### src/rtl/logic_capture_packer.sv
// Per-port logic-analyzer capture endpoint: packs sample words into wide FIFO words,
// handles end-of-capture flush of partial words and tracks dropped words.
module logic_capture_packer #(
    parameter int unsigned SAMPLE_WIDTH = 32,
    parameter int unsigned PACK_RATIO   = 4
) (
    input  logic                               clk_312p5mhz,
    input  logic                               trig_rst,
    input  logic                               capture_en,
    input  logic                               capture_flush,
    input  logic                               sample_valid,
    input  logic [SAMPLE_WIDTH-1:0]            sample_data,
    input  logic                               fifo_full,
    output logic                               fifo_wr_en,
    output logic [SAMPLE_WIDTH*PACK_RATIO-1:0] fifo_wr_data,
    output logic [2:0]                         fifo_wr_lanes,
    output logic                               flush_done,
    output logic                               overflow,
    output logic [31:0]                        sample_count
);

    localparam int unsigned WordWidth = SAMPLE_WIDTH * PACK_RATIO;
    localparam logic [1:0]  LastLane  = 2'(PACK_RATIO - 1);
    localparam logic [2:0]  FullLanes = 3'(PACK_RATIO);

    typedef enum logic [1:0] {StIdle, StCapture, StFlush, StDone} state_e;

    state_e               state_q, state_d;
    logic [1:0]           ptr_q, ptr_d;
    logic [WordWidth-1:0] pack_q, pack_d;

    logic                 accept;
    logic                 wr_req;
    logic                 flush_pulse;
    logic [WordWidth-1:0] wr_word;
    logic [WordWidth-1:0] word_ins;
    logic [2:0]           wr_lanes;
    logic [32:0]          count_sum;
    logic [31:0]          count_next;

    always_comb begin
        state_d     = state_q;
        ptr_d       = ptr_q;
        pack_d      = pack_q;
        accept      = 1'b0;
        wr_req      = 1'b0;
        flush_pulse = 1'b0;
        wr_word     = pack_q;
        wr_lanes    = FullLanes;
        word_ins    = pack_q;

        unique case (state_q)
            StIdle: begin
                if (capture_en) begin
                    state_d = StCapture;
                    accept  = sample_valid;
                end
            end
            StCapture: begin
                accept = capture_en && sample_valid;
                if (capture_flush) begin
                    state_d = StFlush;
                end
            end
            StFlush: begin
                // Pack register is kept zero above ptr, so unused lanes go out as 0.
                if (ptr_q != 2'd0) begin
                    wr_req   = 1'b1;
                    wr_lanes = {1'b0, ptr_q};
                end
                flush_pulse = 1'b1;
                ptr_d       = 2'd0;
                pack_d      = '0;
                state_d     = StDone;
            end
            StDone: begin
                if (!capture_en) begin
                    state_d = StIdle;
                end
            end
            default: state_d = StIdle;
        endcase

        for (int i = 0; i < PACK_RATIO; i++) begin
            if (ptr_q == 2'(i)) begin
                word_ins[i*SAMPLE_WIDTH +: SAMPLE_WIDTH] = sample_data;
            end
        end

        if (accept) begin
            if (ptr_q == LastLane) begin
                wr_req   = 1'b1;
                wr_word  = word_ins;
                wr_lanes = FullLanes;
                ptr_d    = 2'd0;
                pack_d   = '0;
            end else begin
                ptr_d  = ptr_q + 2'd1;
                pack_d = word_ins;
            end
        end
    end

    assign count_sum  = {1'b0, sample_count} + {30'd0, fifo_wr_lanes};
    assign count_next = count_sum[32] ? 32'hFFFF_FFFF : count_sum[31:0];

    always_ff @(posedge clk_312p5mhz) begin
        if (trig_rst) begin
            state_q       <= StIdle;
            ptr_q         <= 2'd0;
            pack_q        <= '0;
            fifo_wr_en    <= 1'b0;
            fifo_wr_data  <= '0;
            fifo_wr_lanes <= 3'd0;
            flush_done    <= 1'b0;
            overflow      <= 1'b0;
            sample_count  <= 32'd0;
        end else begin
            state_q    <= state_d;
            ptr_q      <= ptr_d;
            pack_q     <= pack_d;
            fifo_wr_en <= wr_req && !fifo_full;
            flush_done <= flush_pulse;
            if (wr_req && !fifo_full) begin
                fifo_wr_data  <= wr_word;
                fifo_wr_lanes <= wr_lanes;
            end
            if (wr_req && fifo_full) begin
                overflow <= 1'b1;
            end
            if (fifo_wr_en) begin
                sample_count <= count_next;
            end
        end
    end

endmodule

### config.mk
export PLATFORM = asap7
export DESIGN_NAME = logic_capture_packer
export DESIGN_NICKNAME = d
export VERILOG_FILES = /design/src/rtl/logic_capture_packer.sv
export SDC_FILE = /design/constraint.sdc
export NUM_CORES = 1
export LEC_CHECK = 0
export ABC_AREA = 1
export BUFFER_PORTS_ARGS = -buffer_cell BUFx2_ASAP7_75t_R
export CAP_MARGIN = 20
export CORE_ASPECT_RATIO = 0.8
export CORE_MARGIN = 1.2
export CORE_UTILIZATION = 55
export CORNER = BC
export CTS_BUF_LIST = BUFx8_ASAP7_75t_R
export DETAILED_ROUTE_END_ITERATION = 6
export GPL_TIMING_DRIVEN = 0
export PLACE_DENSITY = 0.79
export SETUP_SLACK_MARGIN = 40.0
export SLEW_MARGIN = 5
export SYNTH_ARGS = -nofsm -noshare
export SYNTH_HDL_FRONTEND = slang
export SYNTH_SLANG_ARGS = --single-unit
### constraint.sdc
# times in ps, capacitances in fF
create_clock -name clk_312p5mhz -period 460 [get_ports clk_312p5mhz]
set_input_delay 46 -clock clk_312p5mhz [delete_from_list [all_inputs] [get_ports clk_312p5mhz]]
set_output_delay 46 -clock clk_312p5mhz [all_outputs]
set_load 2 [all_outputs]
### asap7_excerpts/config.mk
# From asap7/config.mk (excerpt)
# The design's config.mk overrides what is set with ?=.
export DONT_USE_CELLS          = *x1p*_ASAP7* *xp*_ASAP7*
export DONT_USE_CELLS          += SDF* ICG*
export IO_PLACER_H             ?= M4
export IO_PLACER_V             ?= M5
export PLACE_DENSITY ?= 0.60
export MIN_ROUTING_LAYER       ?= M2
export MIN_CLK_ROUTING_LAYER   ?= M4
export MAX_ROUTING_LAYER       ?= M7
### asap7_excerpts/tech.lef
# From asap7/lef/asap7_tech_1x_201209.lef (excerpt)
LAYER M1
  TYPE ROUTING ;
  DIRECTION VERTICAL ;
  PITCH 0.036 ;
  WIDTH 0.018 ;
END M1
LAYER M2
  TYPE ROUTING ;
  DIRECTION HORIZONTAL ;
  WIDTH 0.018 ;
  PITCH 0.045 0.036 ;
END M2
LAYER M3
  TYPE ROUTING ;
  DIRECTION VERTICAL ;
  PITCH 0.036 ;
  WIDTH 0.018 ;
END M3
LAYER M4
  TYPE ROUTING ;
  DIRECTION HORIZONTAL ;
  PITCH 0.048 ;
  WIDTH 0.024 ;
END M4
LAYER M5
  TYPE ROUTING ;
  DIRECTION VERTICAL ;
  PITCH 0.048 ;
  WIDTH 0.024 ;
END M5
LAYER M6
  TYPE ROUTING ;
  DIRECTION HORIZONTAL ;
  PITCH 0.064 ;
  WIDTH 0.032 ;
END M6
LAYER M7
  TYPE ROUTING ;
  DIRECTION VERTICAL ;
  PITCH 0.064 ;
  WIDTH 0.032 ;
  TYPE ROUTING ;
  DIRECTION VERTICAL ;
END M7
# From asap7/lef/asap7sc7p5t_28_R_1x_220121a.lef (excerpt)
SITE asap7sc7p5t
  CLASS CORE ;
  SIZE 0.054 BY 0.270 ;
END asap7sc7p5t
### asap7_excerpts/setRC.tcl
# From asap7/setRC.tcl (excerpt)
# kohm/um and fF/um, for estimates until the routed wires are extracted.
set_layer_rc -layer M2 -resistance 4.62311E-02 -capacitance 1.84542E-01
set_layer_rc -layer M3 -resistance 3.63251E-02 -capacitance 1.53955E-01
set_layer_rc -layer M4 -resistance 2.03083E-02 -capacitance 1.89434E-01
set_layer_rc -layer M5 -resistance 1.93005E-02 -capacitance 1.71593E-01
set_layer_rc -layer M6 -resistance 1.18619E-02 -capacitance 1.76146E-01
set_layer_rc -layer M7 -resistance 1.25311E-02 -capacitance 1.47030E-01
set_wire_rc -signal -resistance 3.23151E-02 -capacitance 1.73323E-01
set_wire_rc -clock -resistance 5.13971E-02 -capacitance 1.44549E-01
### asap7_excerpts/cells.lib
/* An excerpt, not the whole library; the values are those that the flow read. It holds, for a
   selection of cell families, the type with the most total area after synthesis of the first run.
   Some cells of the worst setup path after layout of the first run are included. Some of that
   path's arcs have their delay table, with only the index points near the path's slews and loads.
   All files have the units and conditions of the first. Everything else is left out. */
/* asap7/lib/NLDM/asap7sc7p5t_AO_RVT_FF_nldm_211120.lib.gz */
library (asap7sc7p5t_AO_RVT_FF_nldm_211120) {
  delay_model : table_lookup;
  capacitive_load_unit (1,ff);
  leakage_power_unit : "1pW";
  time_unit : "1ps";
  voltage_unit : "1V";
  nom_temperature : 0;
  nom_voltage : 0.77;
  operating_conditions (PVT_0P77V_0C) {
    process : 1;
    temperature : 0;
    voltage : 0.77;
  }
  lu_table_template (delay_template_7x7_x1) {
    variable_1 : input_net_transition;
    variable_2 : total_output_net_capacitance;
  }
  cell (AOI21x1_ASAP7_75t_R) {
    area : 0.11664;
    leakage_power () {
      value : 80.7926;
    }
    pin (Y) {
      direction : output;
      function : "(!A1 * !B) + (!A2 * !B)";
      timing () {
        related_pin : "A1";
        timing_sense : negative_unate;
        timing_type : combinational;
        cell_rise (delay_template_7x7_x1) {
          index_1 ("10, 20, 40");
          index_2 ("0.36, 0.72, 1.44");
          values ( \
            "6.90835, 8.06032, 10.0689", \
            "8.19471, 9.52115, 11.8893", \
            "10.0914, 11.7436, 14.5985" \
          );
        }
      }
    }
    pin (A1) {
      direction : input;
      capacitance : 1.23979;
    }
    pin (A2) {
      direction : input;
      capacitance : 1.08977;
    }
    pin (B) {
      direction : input;
      capacitance : 1.24162;
    }
  }
}
/* asap7/lib/NLDM/asap7sc7p5t_INVBUF_RVT_FF_nldm_220122.lib.gz */
library (asap7sc7p5t_INVBUF_RVT_FF_nldm_211120) {
  lu_table_template (delay_template_7x7_x1) {
    variable_1 : input_net_transition;
    variable_2 : total_output_net_capacitance;
  }
  cell (BUFx6f_ASAP7_75t_R) {
    area : 0.1458;
    pin (Y) {
      direction : output;
      function : "A";
      timing () {
        related_pin : "A";
        timing_sense : positive_unate;
        timing_type : combinational;
        cell_rise (delay_template_7x7_x1) {
          index_1 ("5, 10, 20");
          index_2 ("11.52, 23.04");
          values ( \
            "15.8158, 21.211", \
            "17.3573, 22.7503", \
            "19.9247, 25.3504" \
          );
        }
      }
    }
    pin (A) {
      direction : input;
      capacitance : 1.33316;
    }
  }
}
/* asap7/lib/NLDM/asap7sc7p5t_OA_RVT_FF_nldm_211120.lib.gz */
library (asap7sc7p5t_OA_RVT_FF_nldm_211120) {
  cell (OA21x2_ASAP7_75t_R) {
    area : 0.10206;
    leakage_power () {
      value : 118.393;
    }
    pin (Y) {
      direction : output;
      function : "(A1 * B) + (A2 * B)";
    }
    pin (A1) {
      direction : input;
      capacitance : 0.618357;
    }
    pin (A2) {
      direction : input;
      capacitance : 0.64849;
    }
    pin (B) {
      direction : input;
      capacitance : 0.636321;
    }
  }
}
/* asap7/lib/NLDM/asap7sc7p5t_SIMPLE_RVT_FF_nldm_211120.lib.gz */
library (asap7sc7p5t_SIMPLE_RVT_FF_nldm_250407) {
  lu_table_template (delay_template_7x7) {
    variable_1 : input_net_transition;
    variable_2 : total_output_net_capacitance;
  }
  cell (NAND2x1_ASAP7_75t_R) {
    area : 0.08748;
    pin (Y) {
      direction : output;
      function : "(!A) + (!B)";
      timing () {
        related_pin : "B";
        timing_sense : negative_unate;
        timing_type : combinational;
        cell_fall (delay_template_7x7) {
          index_1 ("5, 10, 20");
          index_2 ("0.72, 1.44, 2.88");
          values ( \
            "5.07962, 6.60964, 9.56679", \
            "6.2146, 8.04685, 11.0664", \
            "7.52647, 9.95867, 13.8238" \
          );
        }
      }
    }
    pin (A) {
      direction : input;
      capacitance : 1.07898;
    }
    pin (B) {
      direction : input;
      capacitance : 1.08055;
    }
  }
  cell (NOR2x1_ASAP7_75t_R) {
    area : 0.08748;
    cell_leakage_power : 45.8729;
    leakage_power () {
      value : 45.8729;
    }
    pin (Y) {
      direction : output;
      function : "(!A * !B)";
    }
    pin (A) {
      direction : input;
      capacitance : 1.08944;
    }
    pin (B) {
      direction : input;
      capacitance : 1.10419;
    }
  }
}
/* asap7/lib/NLDM/asap7sc7p5t_SEQ_RVT_FF_nldm_220123.lib */
library (asap7sc7p5t_SEQ_RVT_FF_nldm_220123) {
  lu_table_template (delay_template_7x7) {
    variable_1 : input_net_transition;
    variable_2 : total_output_net_capacitance;
  }
  cell (DFFHQNx1_ASAP7_75t_R) {
    area : 0.2916;
    leakage_power () {
      value : 150.698;
    }
    pin (QN) {
      direction : output;
      function : "IQN";
      timing () {
        related_pin : "CLK";
        timing_sense : non_unate;
        timing_type : rising_edge;
        cell_fall (delay_template_7x7) {
          index_1 ("10, 20, 40");
          index_2 ("2.88, 5.76, 11.52");
          values ( \
            "43.095, 51.954, 66.7169", \
            "45.8049, 54.6668, 69.46", \
            "49.7248, 58.5865, 73.3693" \
          );
        }
      }
    }
    pin (CLK) {
      direction : input;
      capacitance : 0.52201;
    }
    pin (D) {
      direction : input;
      capacitance : 0.62135;
    }
    ff (IQN,IQNN) {
      clocked_on : "CLK";
      next_state : "!D";
    }
  }
}
# Word-level counts from Yosys, hierarchy flattened
# Cells that the tools add are included.
[totals]
register_bits = 298
out_inout_bits = 166
elab_cells = 57
[classes]
add_sub_neg = 2
n_eq_ne = 9
n_mux = 28
reduce_logical = 9
[op_table]
columns = ["operator", "count"]
rows = [
  ["$mux 128", 5],
  ["$mux 32", 5],
  ["$add 32x3->33", 1],
  ["$mux 2", 6],
  ["$mux 3", 4],
  ["$eq 2x2->1 const B", 4],
  ["$pmux 2 s4", 1],
  ["$mux 1", 6],
  ["$ne 2x2->1 const B", 3],
  ["$eq 2x1->1 const B", 2],
  ["$logic_not 2->1", 2],
  ["$reduce_bool 2->1", 2],
  ["$logic_and 1x1->1", 3],
  ["$reduce_and 3->1", 1],
  ["$add 2x1->2 const B", 1],
  ["$pmux 1 s2", 1],
  ["$logic_not 1->1", 1],
]

# Logic depth before layout (Yosys ltp)
# Gate-level depths: netlist of the first run.
[logic_depth]
depth_word = 6
ltp_mapped = 12
mapped_depth_nobuf = 11

# Worst setup path after synthesis of the first run
# OpenSTA, ideal clock, no wires.
[synth_path]
path_kind = "register to register"
from = "register fifo_wr_lanes[0]"
to = "register sample_count[5]"
arrival_time_ps = 208.6
required_ps = 445.7
slack_ps = 237.1
stages_incl_launch_ff = 13
path_buffers = 1
path_cell_list = "DFFHQNx1 -> NOR2x1 -> INVx1 -> FAx1 -> AOI21x1 -> NOR2x1 -> NAND2x1 -> INVx1 -> NAND2x1 -> NOR2x1 -> BUFx6f -> INVx4 -> AOI21x1"
[synth_between]
elab_chain_cells = 2
[synth_lines]
columns = ["item", "line", "text"]
rows = [
  ["from (decl)", "16", "output logic [2:0] fifo_wr_lanes,"],
  ["from (signal assigned)", "126", "fifo_wr_lanes <= wr_lanes;"],
  ["$add 32x3->33", "104", "assign count_sum = {1'b0, sample_count} + {30'd0, fifo_wr_lanes};"],
  ["$mux 32", "105", "assign count_next = count_sum[32] ? 32'hFFFF_FFFF : count_sum[31:0];"],
  ["to (signal assigned)", "132", "sample_count <= count_next;"],
  ["to (decl)", "19", "output logic [31:0] sample_count"],
]
# No other way between the ends.
# A chain may end at the register's enable or synchronous reset.

# Final worst setup path of the first run
[layout_path]
from = "register fifo_wr_lanes[0]"
to = "register sample_count[8]"
# Same word-level chain as after synthesis.

# The excerpt's cells in the synthesized netlist of the first run
[synth_cell_usage]
columns = ["cell_type", "count", "area_um2"]
rows = [
  ["DFFHQNx1", 298, 86.897],
  ["OA21x2", 144, 14.697],
  ["AOI21x1", 97, 11.314],
  ["NOR2x1", 114, 9.973],
  ["NAND2x1", 92, 8.048],
  ["BUFx6f", 5, 0.729],
  ["other types (27)", 630, 53.523],
  ["all cells", 1380, 185.181],
]

# Slew, load and delay along the final worst setup path of the first run
# Extracted parasitics: loads include the wires, and delays are computed at the effective capacitance, not at the whole load.
[layout_path_start]
path_kind = "register to register"
launch_clock_arrival_ps = 61.4
[layout_path_arcs]
columns = ["cell_type", "pins", "edge_in_out", "input_wire_delay_ps", "input_transition_ps", "fanout", "load_fF", "arc_delay_ps"]
rows = [
  ["DFFHQNx1", "CLK to QN", "rise to fall", 0.0, 12.0, 4, 4.36, 48.1],
  ["NOR2x1", "B to Y", "fall to rise", 0.1, 33.1, 2, 2.04, 16.1],
  ["INVx1", "A to Y", "rise to fall", 0.2, 21.5, 1, 1.75, 11.2],
  ["FAx1", "CI to CON", "fall to rise", 0.1, 14.1, 3, 3.51, 30.9],
  ["AOI21x1", "A1 to Y", "rise to fall", 0.3, 58.2, 2, 2.75, 21.1],
  ["NOR2x1", "B to Y", "fall to rise", 0.2, 27.0, 1, 1.17, 11.8],
  ["NAND2x1", "B to Y", "rise to fall", 0.1, 15.1, 2, 2.65, 11.7],
  ["INVx1", "A to Y", "fall to rise", 0.5, 16.7, 2, 1.86, 11.8],
  ["NAND2x1", "B to Y", "rise to fall", 0.1, 15.5, 1, 1.10, 8.1],
  ["NOR2x1", "A to Y", "fall to rise", 0.0, 11.5, 2, 2.12, 12.1],
  ["BUFx6f", "A to Y", "rise to rise", 0.2, 17.3, 10, 15.80, 19.7],
  ["INVx4", "A to Y", "rise to fall", 3.1, 22.9, 9, 13.67, 14.7],
  ["AOI21x1", "A1 to Y", "fall to rise", 4.0, 26.6, 1, 0.77, 10.4],
]
[layout_capture]
arrival_time_ps = 298.1
required_ps = 508.8
slack_ps = 210.7

==> results of run 1 <==
## per-layer routing
metal,share of wire [%],GRT usage (%)
M2,40,29.1
M3,43,20.7
M6,0,0
M5,3.4,2.64
M7,0,0
M4,13,3.64
## worst paths after layout
kind	depth (start not counted)	slack (ps)	to
hold / removal	3	4	state_q[1]$_SDFFE_PP0P_
setup reg to reg	12	211	sample_count[8]$_SDFFE_PP0P_
setup / recovery	12	211	sample_count[8]$_SDFFE_PP0P_
hold reg to reg	1	36	fifo_wr_data[20]$_SDFFE_PP0P_
## cells in the final DEF, fill, tap and decap left out, drive strengths merged, types with 8 or more instances in the layout
master	n
BUF	343
AND2	8
AND3	12
AO21	108
XOR2	17
NAND2	94
OA211	95
OA21	144
INV	240
NOR2	116
OR4	34
AOI21	97
DFFHQN	298
NAND3	14
## kinds of logic (layout without fill, tap and decap cells)
group,count (synthesis),after routing,share of synthesized area (%)
AO/OA/AOI/OAI,453,453,25.9
XOR/XNOR,17,17,1.47
adder cells (fa/ha/maj),1,1,0.110
buffers and inverters,322,583,10.7
flip-flops,298,298,46.9
AND/OR/NAND/NOR,289,289,15.0
## stage by stage
stage	cells	area, µm²	utilization [%]	setup WS, ps	total power, W
floorplan	1380	185	-	237	0.00117
finish	1761	212	63.9	211	0.00198
CTS	1761	212	63.9	214	0.00198
detailed placement	1702	203	61.4	215	0.00121
global placement	1702	203	61.4	218	0.00121
global route	1761	212	63.9	196	0.00202
## state kept, by name, summed over array words and instances (netlist names), 2 cells and up
| register | count |
|---|---|
| sample_count | 32 |
| pack_q | 128 |
| fifo_wr_data | 128 |
| fifo_wr_lanes | 3 |
| state_q | 2 |
| ptr_q | 2 |
## power groups by stage
stage	logic (W)	clock network (W)	registers [W]
after detailed placement	0.000155	0	0.00106
after global placement	0.000154	0	0.00106
final	0.000156	0.000796	0.00103
after floorplan	0.000118	0	0.00106
after CTS	0.000155	0.000797	0.00103
after global routing	0.000162	0.000827	0.00103
## final cells by class
class / count / area (µm²) / share of cell area, %
Sequential cell: 298 / 86.9 / 41.0
Inverter: 226 / 10.2 / 4.79
Tap cell: 120 / 3.50 / 1.65
Clock buffer: 45 / 7.87 / 3.71
Timing Repair Buffer: 202 / 14.7 / 6.95
Buffer: 96 / 9.56 / 4.51
Multi-Input combinational cell: 760 / 78.6 / 37.1
Clock inverter: 14 / 0.671 / 0.316
## worst max-delay path: cells and delay by family, from the launching register on
kind,cells,cell delay (ps)
fa+ha+maj,1,31
flops,1,48
buf+inv,4,57
compound gates,2,31
simple gates,5,60
==> impl_metrics.yaml, run 1 <==
pwr:
  p_sw_w: 0.000453
  power_density_mw_per_mm2: 9340
  p_leak_nw: 143
  clkPwrFrac_pct: 40.2
  seq_power_share_pct: 51.9
  power.share.combinational_pct: 7.9
  vdd_drop_max_mv: 3.74
  swShare_pct: 22.9
  p_int_w: 0.00153
clock_tree:
  h-tree-depth: 2
  cts_tree: "built"
  cts_setup_buffers: 0
  clk_path_buf_depth: 3
  postCtsHoldBufs: 0
  cts_resized: 0
  clk_pin_slew_ps: 12
  clock_sinks: 298
  cts_buffers: 34
  root_buffer: "BUFx8"
  clkLatencyLatePin_ps: 62
timing:
  slew_headroom_pct: 80.4
  fin_worst_skew_ps: 4.67
  hold_violations: 0
  worst_pin_slew_ps: 62.6
  setup_viol: 0
  whs_ps: 4.06
  post-route-min-period_ps: 249
  max_freq_mhz: 4010
  rsz0062_at_grt: "no"
  finalCritPeriodShare_pct: 54.2
  drv_slew: 0
  setup_tns_ps: 0
detailed_routing:
  first_iter_violations: 237
  wl_m3_um: 1820
  detail_route.vias_per_cell: 7.36
  drtAntennaViolNets: 0
  m2_length_um: 1690
  m4_length_um: 542
  vias: 13000
  routed_wl_um: 4190
  drc: 0
  firstDrtPassIters: 4
  wl_per_cell_um: 2.38
floorplan:
  die_w_um: 22.9
  core_um2: 332
  die-area_um2: 431
  die_h_um: 18.8
  rows: 60
  top_level_ports: 204
  initial_core_util_pct: 55.9
synthesis:
  synth_area_um2: 185
  yosysTopAreaCell: "DFFHQNx1"
  synth_seq_cells: 298
  avgSynthCellArea_um2: 0.134
  yosysWarnings: 1
  synth_top_area_share_pct: 46.9
  postSynth.asyncResetShare_pct: 0
  ys_types: 33
  synth_nets: 1419
  synthTopCellsByCount: "DFFHQNx1 (298), INVx1 (211), OA21x2 (144)"
  postSynthCellCount: 1380
  seq_area_frac_synth_pct: 46.9
  synthTopCellsByArea: "DFFHQNx1 (47%), OA21x2 (7.9%), AOI21x1 (6.1%)"
  synth_most_common_cell: "DFFHQNx1"
  synth_flop_cell: "DFFHQNx1"
critical_path:
  path_cells: "NOR2x1 > INVx1 > FAx1 > AOI21x1 > NOR2x1 > NAND2x1 > INVx1 > NAND2x1 > NOR2x1 > BUFx6f > INVx4 > AOI21x1"
  startpoint_type: "register"
  crit_start: "fifo_wr_lanes[0]$_SDFFE_PP0P_"
  critPathSlowestCell: "DFFHQNx1"
  crit_required_ps: 509
  crit_type: "register to register"
  cp_data_arrival_time_ps: 298
  r2r-start: "fifo_wr_lanes[0]$_SDFFE_PP0P_"
  endpoint_kind: "register"
  path_common_cell: "NOR2x1"
  critPathMaxFanout: 10
  critPathMaxStageDelay_ps: 48
final_layout:
  drive_above_1_share_pct: 38.6
  layout.nets: 1657
  areaGrowthSynthToFinish_pct: 14.5
  diodes: 0
  nFillCells: 1767
placed_design:
  port_buffers: 202
  dp_hpwl_um: 3200
  gp_congestion: 0.591
run_status:
  outcome: "finished, final reports clean"
grt:
  grt_first_pass_wirelength_um: 6400
  track_usage_pct: 11.4
  grt.overflow.total: 0
  grt_max_degree: 13
  grt_pass1_vias: 11800
hold_path:
  hold_class: "primary input to register"
  min-delay-start: "capture_flush"
flow_run:
  drv_cap: 0
Power figures use the tool's default switching activity.
==> run 2: changes to the inputs <==
==> constraint.sdc (replaced) <==
# times in ps, capacitances in fF
create_clock -name clk_312p5mhz -period 260 [get_ports clk_312p5mhz]
set_input_delay 26 -clock clk_312p5mhz [delete_from_list [all_inputs] [get_ports clk_312p5mhz]]
set_output_delay 26 -clock clk_312p5mhz [all_outputs]
set_load 2 [all_outputs]
==> impl_metrics.yaml, run 2 (same netlist as run 1, synthesis figures left out) <==
critical_path:
  crit_required_ps: 308
  startpoint_type: "register"
  r2r-start: "fifo_wr_lanes[0]$_SDFFE_PP0P_"
  endpoint_kind: "register"
  critPathMaxFanout: 5
  cp_data_arrival_time_ps: 273
  crit_start: "fifo_wr_lanes[0]$_SDFFE_PP0P_"
  crit_type: "register to register"
timing:
  slew_headroom_pct: 80.1
  worst_pin_slew_ps: 63.5
  rsz0062_at_grt: "yes"
  hold_violations: 0
  finalCritPeriodShare_pct: 86.7
  whs_ps: 0.992
  max_freq_mhz: 4430
  post-route-min-period_ps: 226
  drv_slew: 0
  setup_viol: 0
  fin_worst_skew_ps: 3.97
  setup_tns_ps: 0
placed_design:
  dp_hpwl_um: 3190
  place_inst: 1702
  gp_congestion: 0.585
  port_buffers: 202
clock_tree:
  clkLatencyLatePin_ps: 62
  clk_path_buf_depth: 3
  root_buffer: "BUFx8"
  clock_sinks: 298
  cts_tree: "built"
  clk_pin_slew_ps: 12
  cts_buffers: 34
  h-tree-depth: 2
pwr:
  vdd_drop_max_mv: 5.60
  p_leak_nw: 146
  power_density_mw_per_mm2: 16100
final_layout:
  final_cell_mix: "BUFx2 (297), DFFHQNx1 (294), INVx1 (222), OA21x2 (144), NOR2x1 (113)"
  drive_above_1_share_pct: 40.9
  nFillCells: 1687
  layout.nets: 1711
  areaGrowthSynthToFinish_pct: 16.7
  diodes: 0
  final_cells: 1815
  final_common_cell: "BUFx2"
  reg_top3: "fifo_wr_data: 128 flops, pack_q: 128 flops, sample_count: 32 flops"
floorplan:
  top_level_ports: 204
  die_h_um: 18.8
  die-area_um2: 431
  die_w_um: 22.9
  core_um2: 332
  rows: 60
  initial_core_util_pct: 55.9
detailed_routing:
  routed_wl_um: 4290
  vias: 13400
  firstDrtPassIters: 4
  wl_per_cell_um: 2.37
  drc: 0
  drtAntennaViolNets: 0
  first_iter_violations: 326
  detail_route.vias_per_cell: 7.38
hold_path:
  min-delay-start: "sample_data[15]"
  hold_class: "primary input to register"
grt:
  track_usage_pct: 11.6
  grt_pass1_vias: 11900
  grt.overflow.total: 0
  grt_max_degree: 13
  grt_first_pass_wirelength_um: 6480
run_status:
  outcome: "finished, final reports clean"
flow_run:
  drv_cap: 0
[run 2: final timing paths]
| kind | endpoint | slack (ps) | cells past startpoint |
|---|---|---|---|
| hold reg to reg | fifo_wr_data[85]$_SDFFE_PP0P_ | 36 | 1 |
| setup reg to reg | sample_count[26]$_SDFFE_PP0P_ | 34 | 12 |
| setup / recovery | sample_count[26]$_SDFFE_PP0P_ | 34 | 12 |
| hold / removal | pack_q[79]$_SDFFE_PP0P_ | 1 | 3 |
[run 2: critical path, stage by stage, from the launching register on]
cell	delay, ps
DFFHQNx1	41
NOR2x1	15
INVx2	8
FAx1	24
AOI21x1	20
NOR2x1	12
NAND2x1	11
INVx1	12
NAND2x1	8
NOR2x1	16
BUFx6f	20
AOI21x1	10
AOI21x1	10
[run 2: repair_timing]
action / 4_1_cts / 5_1_grt
endpoints found under the setup margin: 30 / 166
setup buffers: 3 / 7
endpoints found under the hold margin: 93 / 3
gates cloned: 1 / 0
hold buffers: 40 / 3
gates resized for setup: 3 / 8
pin swaps: 0 / 10
[run 2: stage by stage]
stage                     instance area [µm²]  worst slack (ps)  total power, W  utilization (%)
after detailed placement                  203              17.7         0.00214             61.4
after global routing                      216              26.5         0.00356             65.2
after CTS                                 215              37.0         0.00349             64.9
after floorplan                           185              38.9         0.00208                -
final                                     216              34.5         0.00349             65.2
after global placement                    203              20.5         0.00214             61.4
[run 2: where the power goes]
group	internal (W)	switching [W]
Clock	0.000761	0.000619
Sequential	0.00179	0.0000246
Combinational	0.000128	0.000165
Total	0.00268	0.000808
[run 2: cell type report]
cell class	count	area [µm²]	area share, %
sequential	298	87.0	40.2
multi-input combinational	760	78.6	36.4
timing repair buffer	256	18.9	8.74
inverter	226	10.2	4.74
buffer	96	9.59	4.44
clock buffer	43	7.52	3.48
tap	120	3.50	1.62
clock inverter	16	0.787	0.364
[run 2: per-layer routing]
metal | share of wire, % | GRT usage, % | vias up | wire length, µm
M7 | 0 | 0 | - | 0
M6 | 0 | 0 | 0 | 0
M5 | 3.3 | 2.62 | 0 | 140
M4 | 13 | 3.39 | 171 | 551
M3 | 43 | 20.8 | 1014 | 1850
M2 | 41 | 30.1 | 7128 | 1750
M1 | - | - | 5078 | -
==> run 3: changes to the inputs <==
--- a/config.mk
+++ b/config.mk
@@ -10,12 +10,12 @@
 export CAP_MARGIN = 20
 export CORE_ASPECT_RATIO = 0.8
 export CORE_MARGIN = 1.2
-export CORE_UTILIZATION = 55
+export CORE_UTILIZATION = 45
 export CORNER = BC
 export CTS_BUF_LIST = BUFx8_ASAP7_75t_R
 export DETAILED_ROUTE_END_ITERATION = 6
-export GPL_TIMING_DRIVEN = 0
-export PLACE_DENSITY = 0.79
+export GPL_TIMING_DRIVEN = 1
+export PLACE_DENSITY = 0.7
 export SETUP_SLACK_MARGIN = 40.0
 export SLEW_MARGIN = 5
 export SYNTH_ARGS = -nofsm -noshare
==> constraint.sdc (replaced) <==
# times in ps, capacitances in fF
create_clock -name clk_312p5mhz -period 200 [get_ports clk_312p5mhz]
set_input_delay 20 -clock clk_312p5mhz [delete_from_list [all_inputs] [get_ports clk_312p5mhz]]
set_output_delay 20 -clock clk_312p5mhz [all_outputs]
set_load 2 [all_outputs]
==> impl_metrics.yaml, run 3 (same netlist as run 1, synthesis figures left out) <==
final_layout:
  final_common_cell: "DFFHQNx1"
  drive_above_1_share_pct: 50.5
  layout.nets: 1855
  reg_top3: "fifo_wr_data: 128 flops, pack_q: 128 flops, sample_count: 32 flops"
  areaGrowthSynthToFinish_pct: 31.8
  final_cell_mix: "DFFHQNx1 (290), BUFx2 (261), INVx1 (197), OA21x2 (144), BUFx3 (111)"
  diodes: 0
timing:
  post-route-min-period_ps: 215
  hold_violations: 0
  finalCritPeriodShare_pct: 107
  rsz0062_at_grt: "yes"
  setup_viol: 233
  fin_worst_skew_ps: 5.09
  max_freq_mhz: 4660
  drv_slew: 0
  setup_tns_ps: -1475
  slew_headroom_pct: 45.0
  worst_pin_slew_ps: 176
  finalWorstSetupSlack_ps: -14.7
floorplan:
  die_w_um: 25.1
  die_h_um: 20.5
  initial_core_util_pct: 45.9
  rows: 66
  die-area_um2: 515
  core_um2: 403
  top_level_ports: 204
placed_design:
  port_buffers: 203
  dp_hpwl_um: 2920
  dpl_worst_slack_ps: -20.3
  gp_congestion: 0.572
hold_path:
  hold_class: "primary input to register"
critical_path:
  critPathMaxFanout: 8
  crit_required_ps: 253
  cp_data_arrival_time_ps: 268
  regToRegSetupSlack_ps: -15
  startpoint_type: "register"
  crit_type: "register to register"
  endpoint_kind: "register"
pwr:
  clkPwrFrac_pct: 37.5
  p_int_w: 0.00356
  p_sw_w: 0.00110
  power.share.combinational_pct: 11.8
  swShare_pct: 23.6
  seq_power_share_pct: 50.7
  p_leak_nw: 186
  power_density_mw_per_mm2: 19100
  vdd_drop_max_mv: 5.89
grt:
  track_usage_pct: 10.4
  grt_pass1_vias: 12600
  grt_first_pass_wirelength_um: 6960
  grt.overflow.total: 0
  grt_max_degree: 82
clock_tree:
  clk_pin_slew_ps: 12
  cts_tree: "built"
  cts_buffers: 35
  h-tree-depth: 2
  clkLatencyLatePin_ps: 63
  root_buffer: "BUFx8"
  clk_path_buf_depth: 3
  clock_sinks: 298
detailed_routing:
  drc: 0
  drtAntennaViolNets: 0
  vias: 14200
  routed_wl_um: 4810
  first_iter_violations: 246
  firstDrtPassIters: 4
  detail_route.vias_per_cell: 7.24
  wl_per_cell_um: 2.45
flow_run:
  drv_cap: 0
run_status:
  outcome: "complete, but fails checks"
  violations: "negative setup slack"
==> run 3: stage by stage <==
| stage | utilization [%] | cells | total power, W | area [µm²] | hold WS, ps |
|---|---|---|---|---|---|
| 2_1_floorplan | - | 1380 | 0.00272 | 189 | 25.1 |
| 3_3_place_gp | 51.5 | 1719 | 0.00279 | 208 | 35.9 |
| 3_5_place_dp | 51.5 | 1719 | 0.00280 | 208 | 36.2 |
| 4_1_cts | 57.4 | 1892 | 0.00459 | 231 | 0.237 |
| 5_1_grt | 60.5 | 1966 | 0.00475 | 244 | 0.213 |
| 6_report | 60.5 | 1966 | 0.00466 | 244 | 2.61 |
==> run 3: cell type report <==
cell class	instances	area, µm²
clock buffer	41	7.17
clock inverter	14	0.729
fill	1961	159
inverter	226	10.8
multi-input combinational	765	83.3
sequential	298	87.0
tap	132	3.85
timing repair buffer	488	50.9
timing repair inverter	2	0.219
==> run 3: routing by layer <==
metal	global-route usage, %	vias up	wire, µm
M6	0	0	0
M4	3.30	165	612
M7	0	-	0
M2	25.7	7638	1860
M1	-	5366	-
M5	2.19	0	141
M3	19.5	1061	2200
==> run 3: critical path: stages (launching register included) <==
cell      delay [ps]
DFFHQNx2          53
NOR2x2            13
INVx3              8
OR2x2             21
NAND2x2           14
AND2x6            28
INVx6             12
BUFx12f           17
BUFx12f           19
AOI21x1            9
==> run 3: what timing repair did <==
action,4_1_cts,5_1_grt
hold endpoints to repair,116,1
cloned,33,19
gates resized for setup,125,144
endpoints found under the setup margin,322,326
hold buffers,72,1
pin swaps,51,35
setup buffers,13,54
==> run 3: power by group through the flow <==
stage	clock network (W)	logic, W	registers, W
after floorplan	0	0.000289	0.00243
after global placement	0	0.000364	0.00243
after detailed placement	0	0.000365	0.00243
after CTS	0.00175	0.000483	0.00236
after global routing	0.00182	0.000565	0.00236
final	0.00175	0.000548	0.00236
==> run 3: path summary, 6_finish.rpt <==
kind	start	to	cells past startpoint
max	state_q[1]$_SDFFE_PP0P_	fifo_wr_data[13]$_SDFFE_PP0P_	9
min	sample_data[11]	fifo_wr_data[107]$_SDFFE_PP0P_	4
max reg2reg	state_q[1]$_SDFFE_PP0P_	fifo_wr_data[13]$_SDFFE_PP0P_	9
min reg2reg	fifo_wr_data[88]$_SDFFE_PP0P_	fifo_wr_data[88]$_SDFFE_PP0P_	1
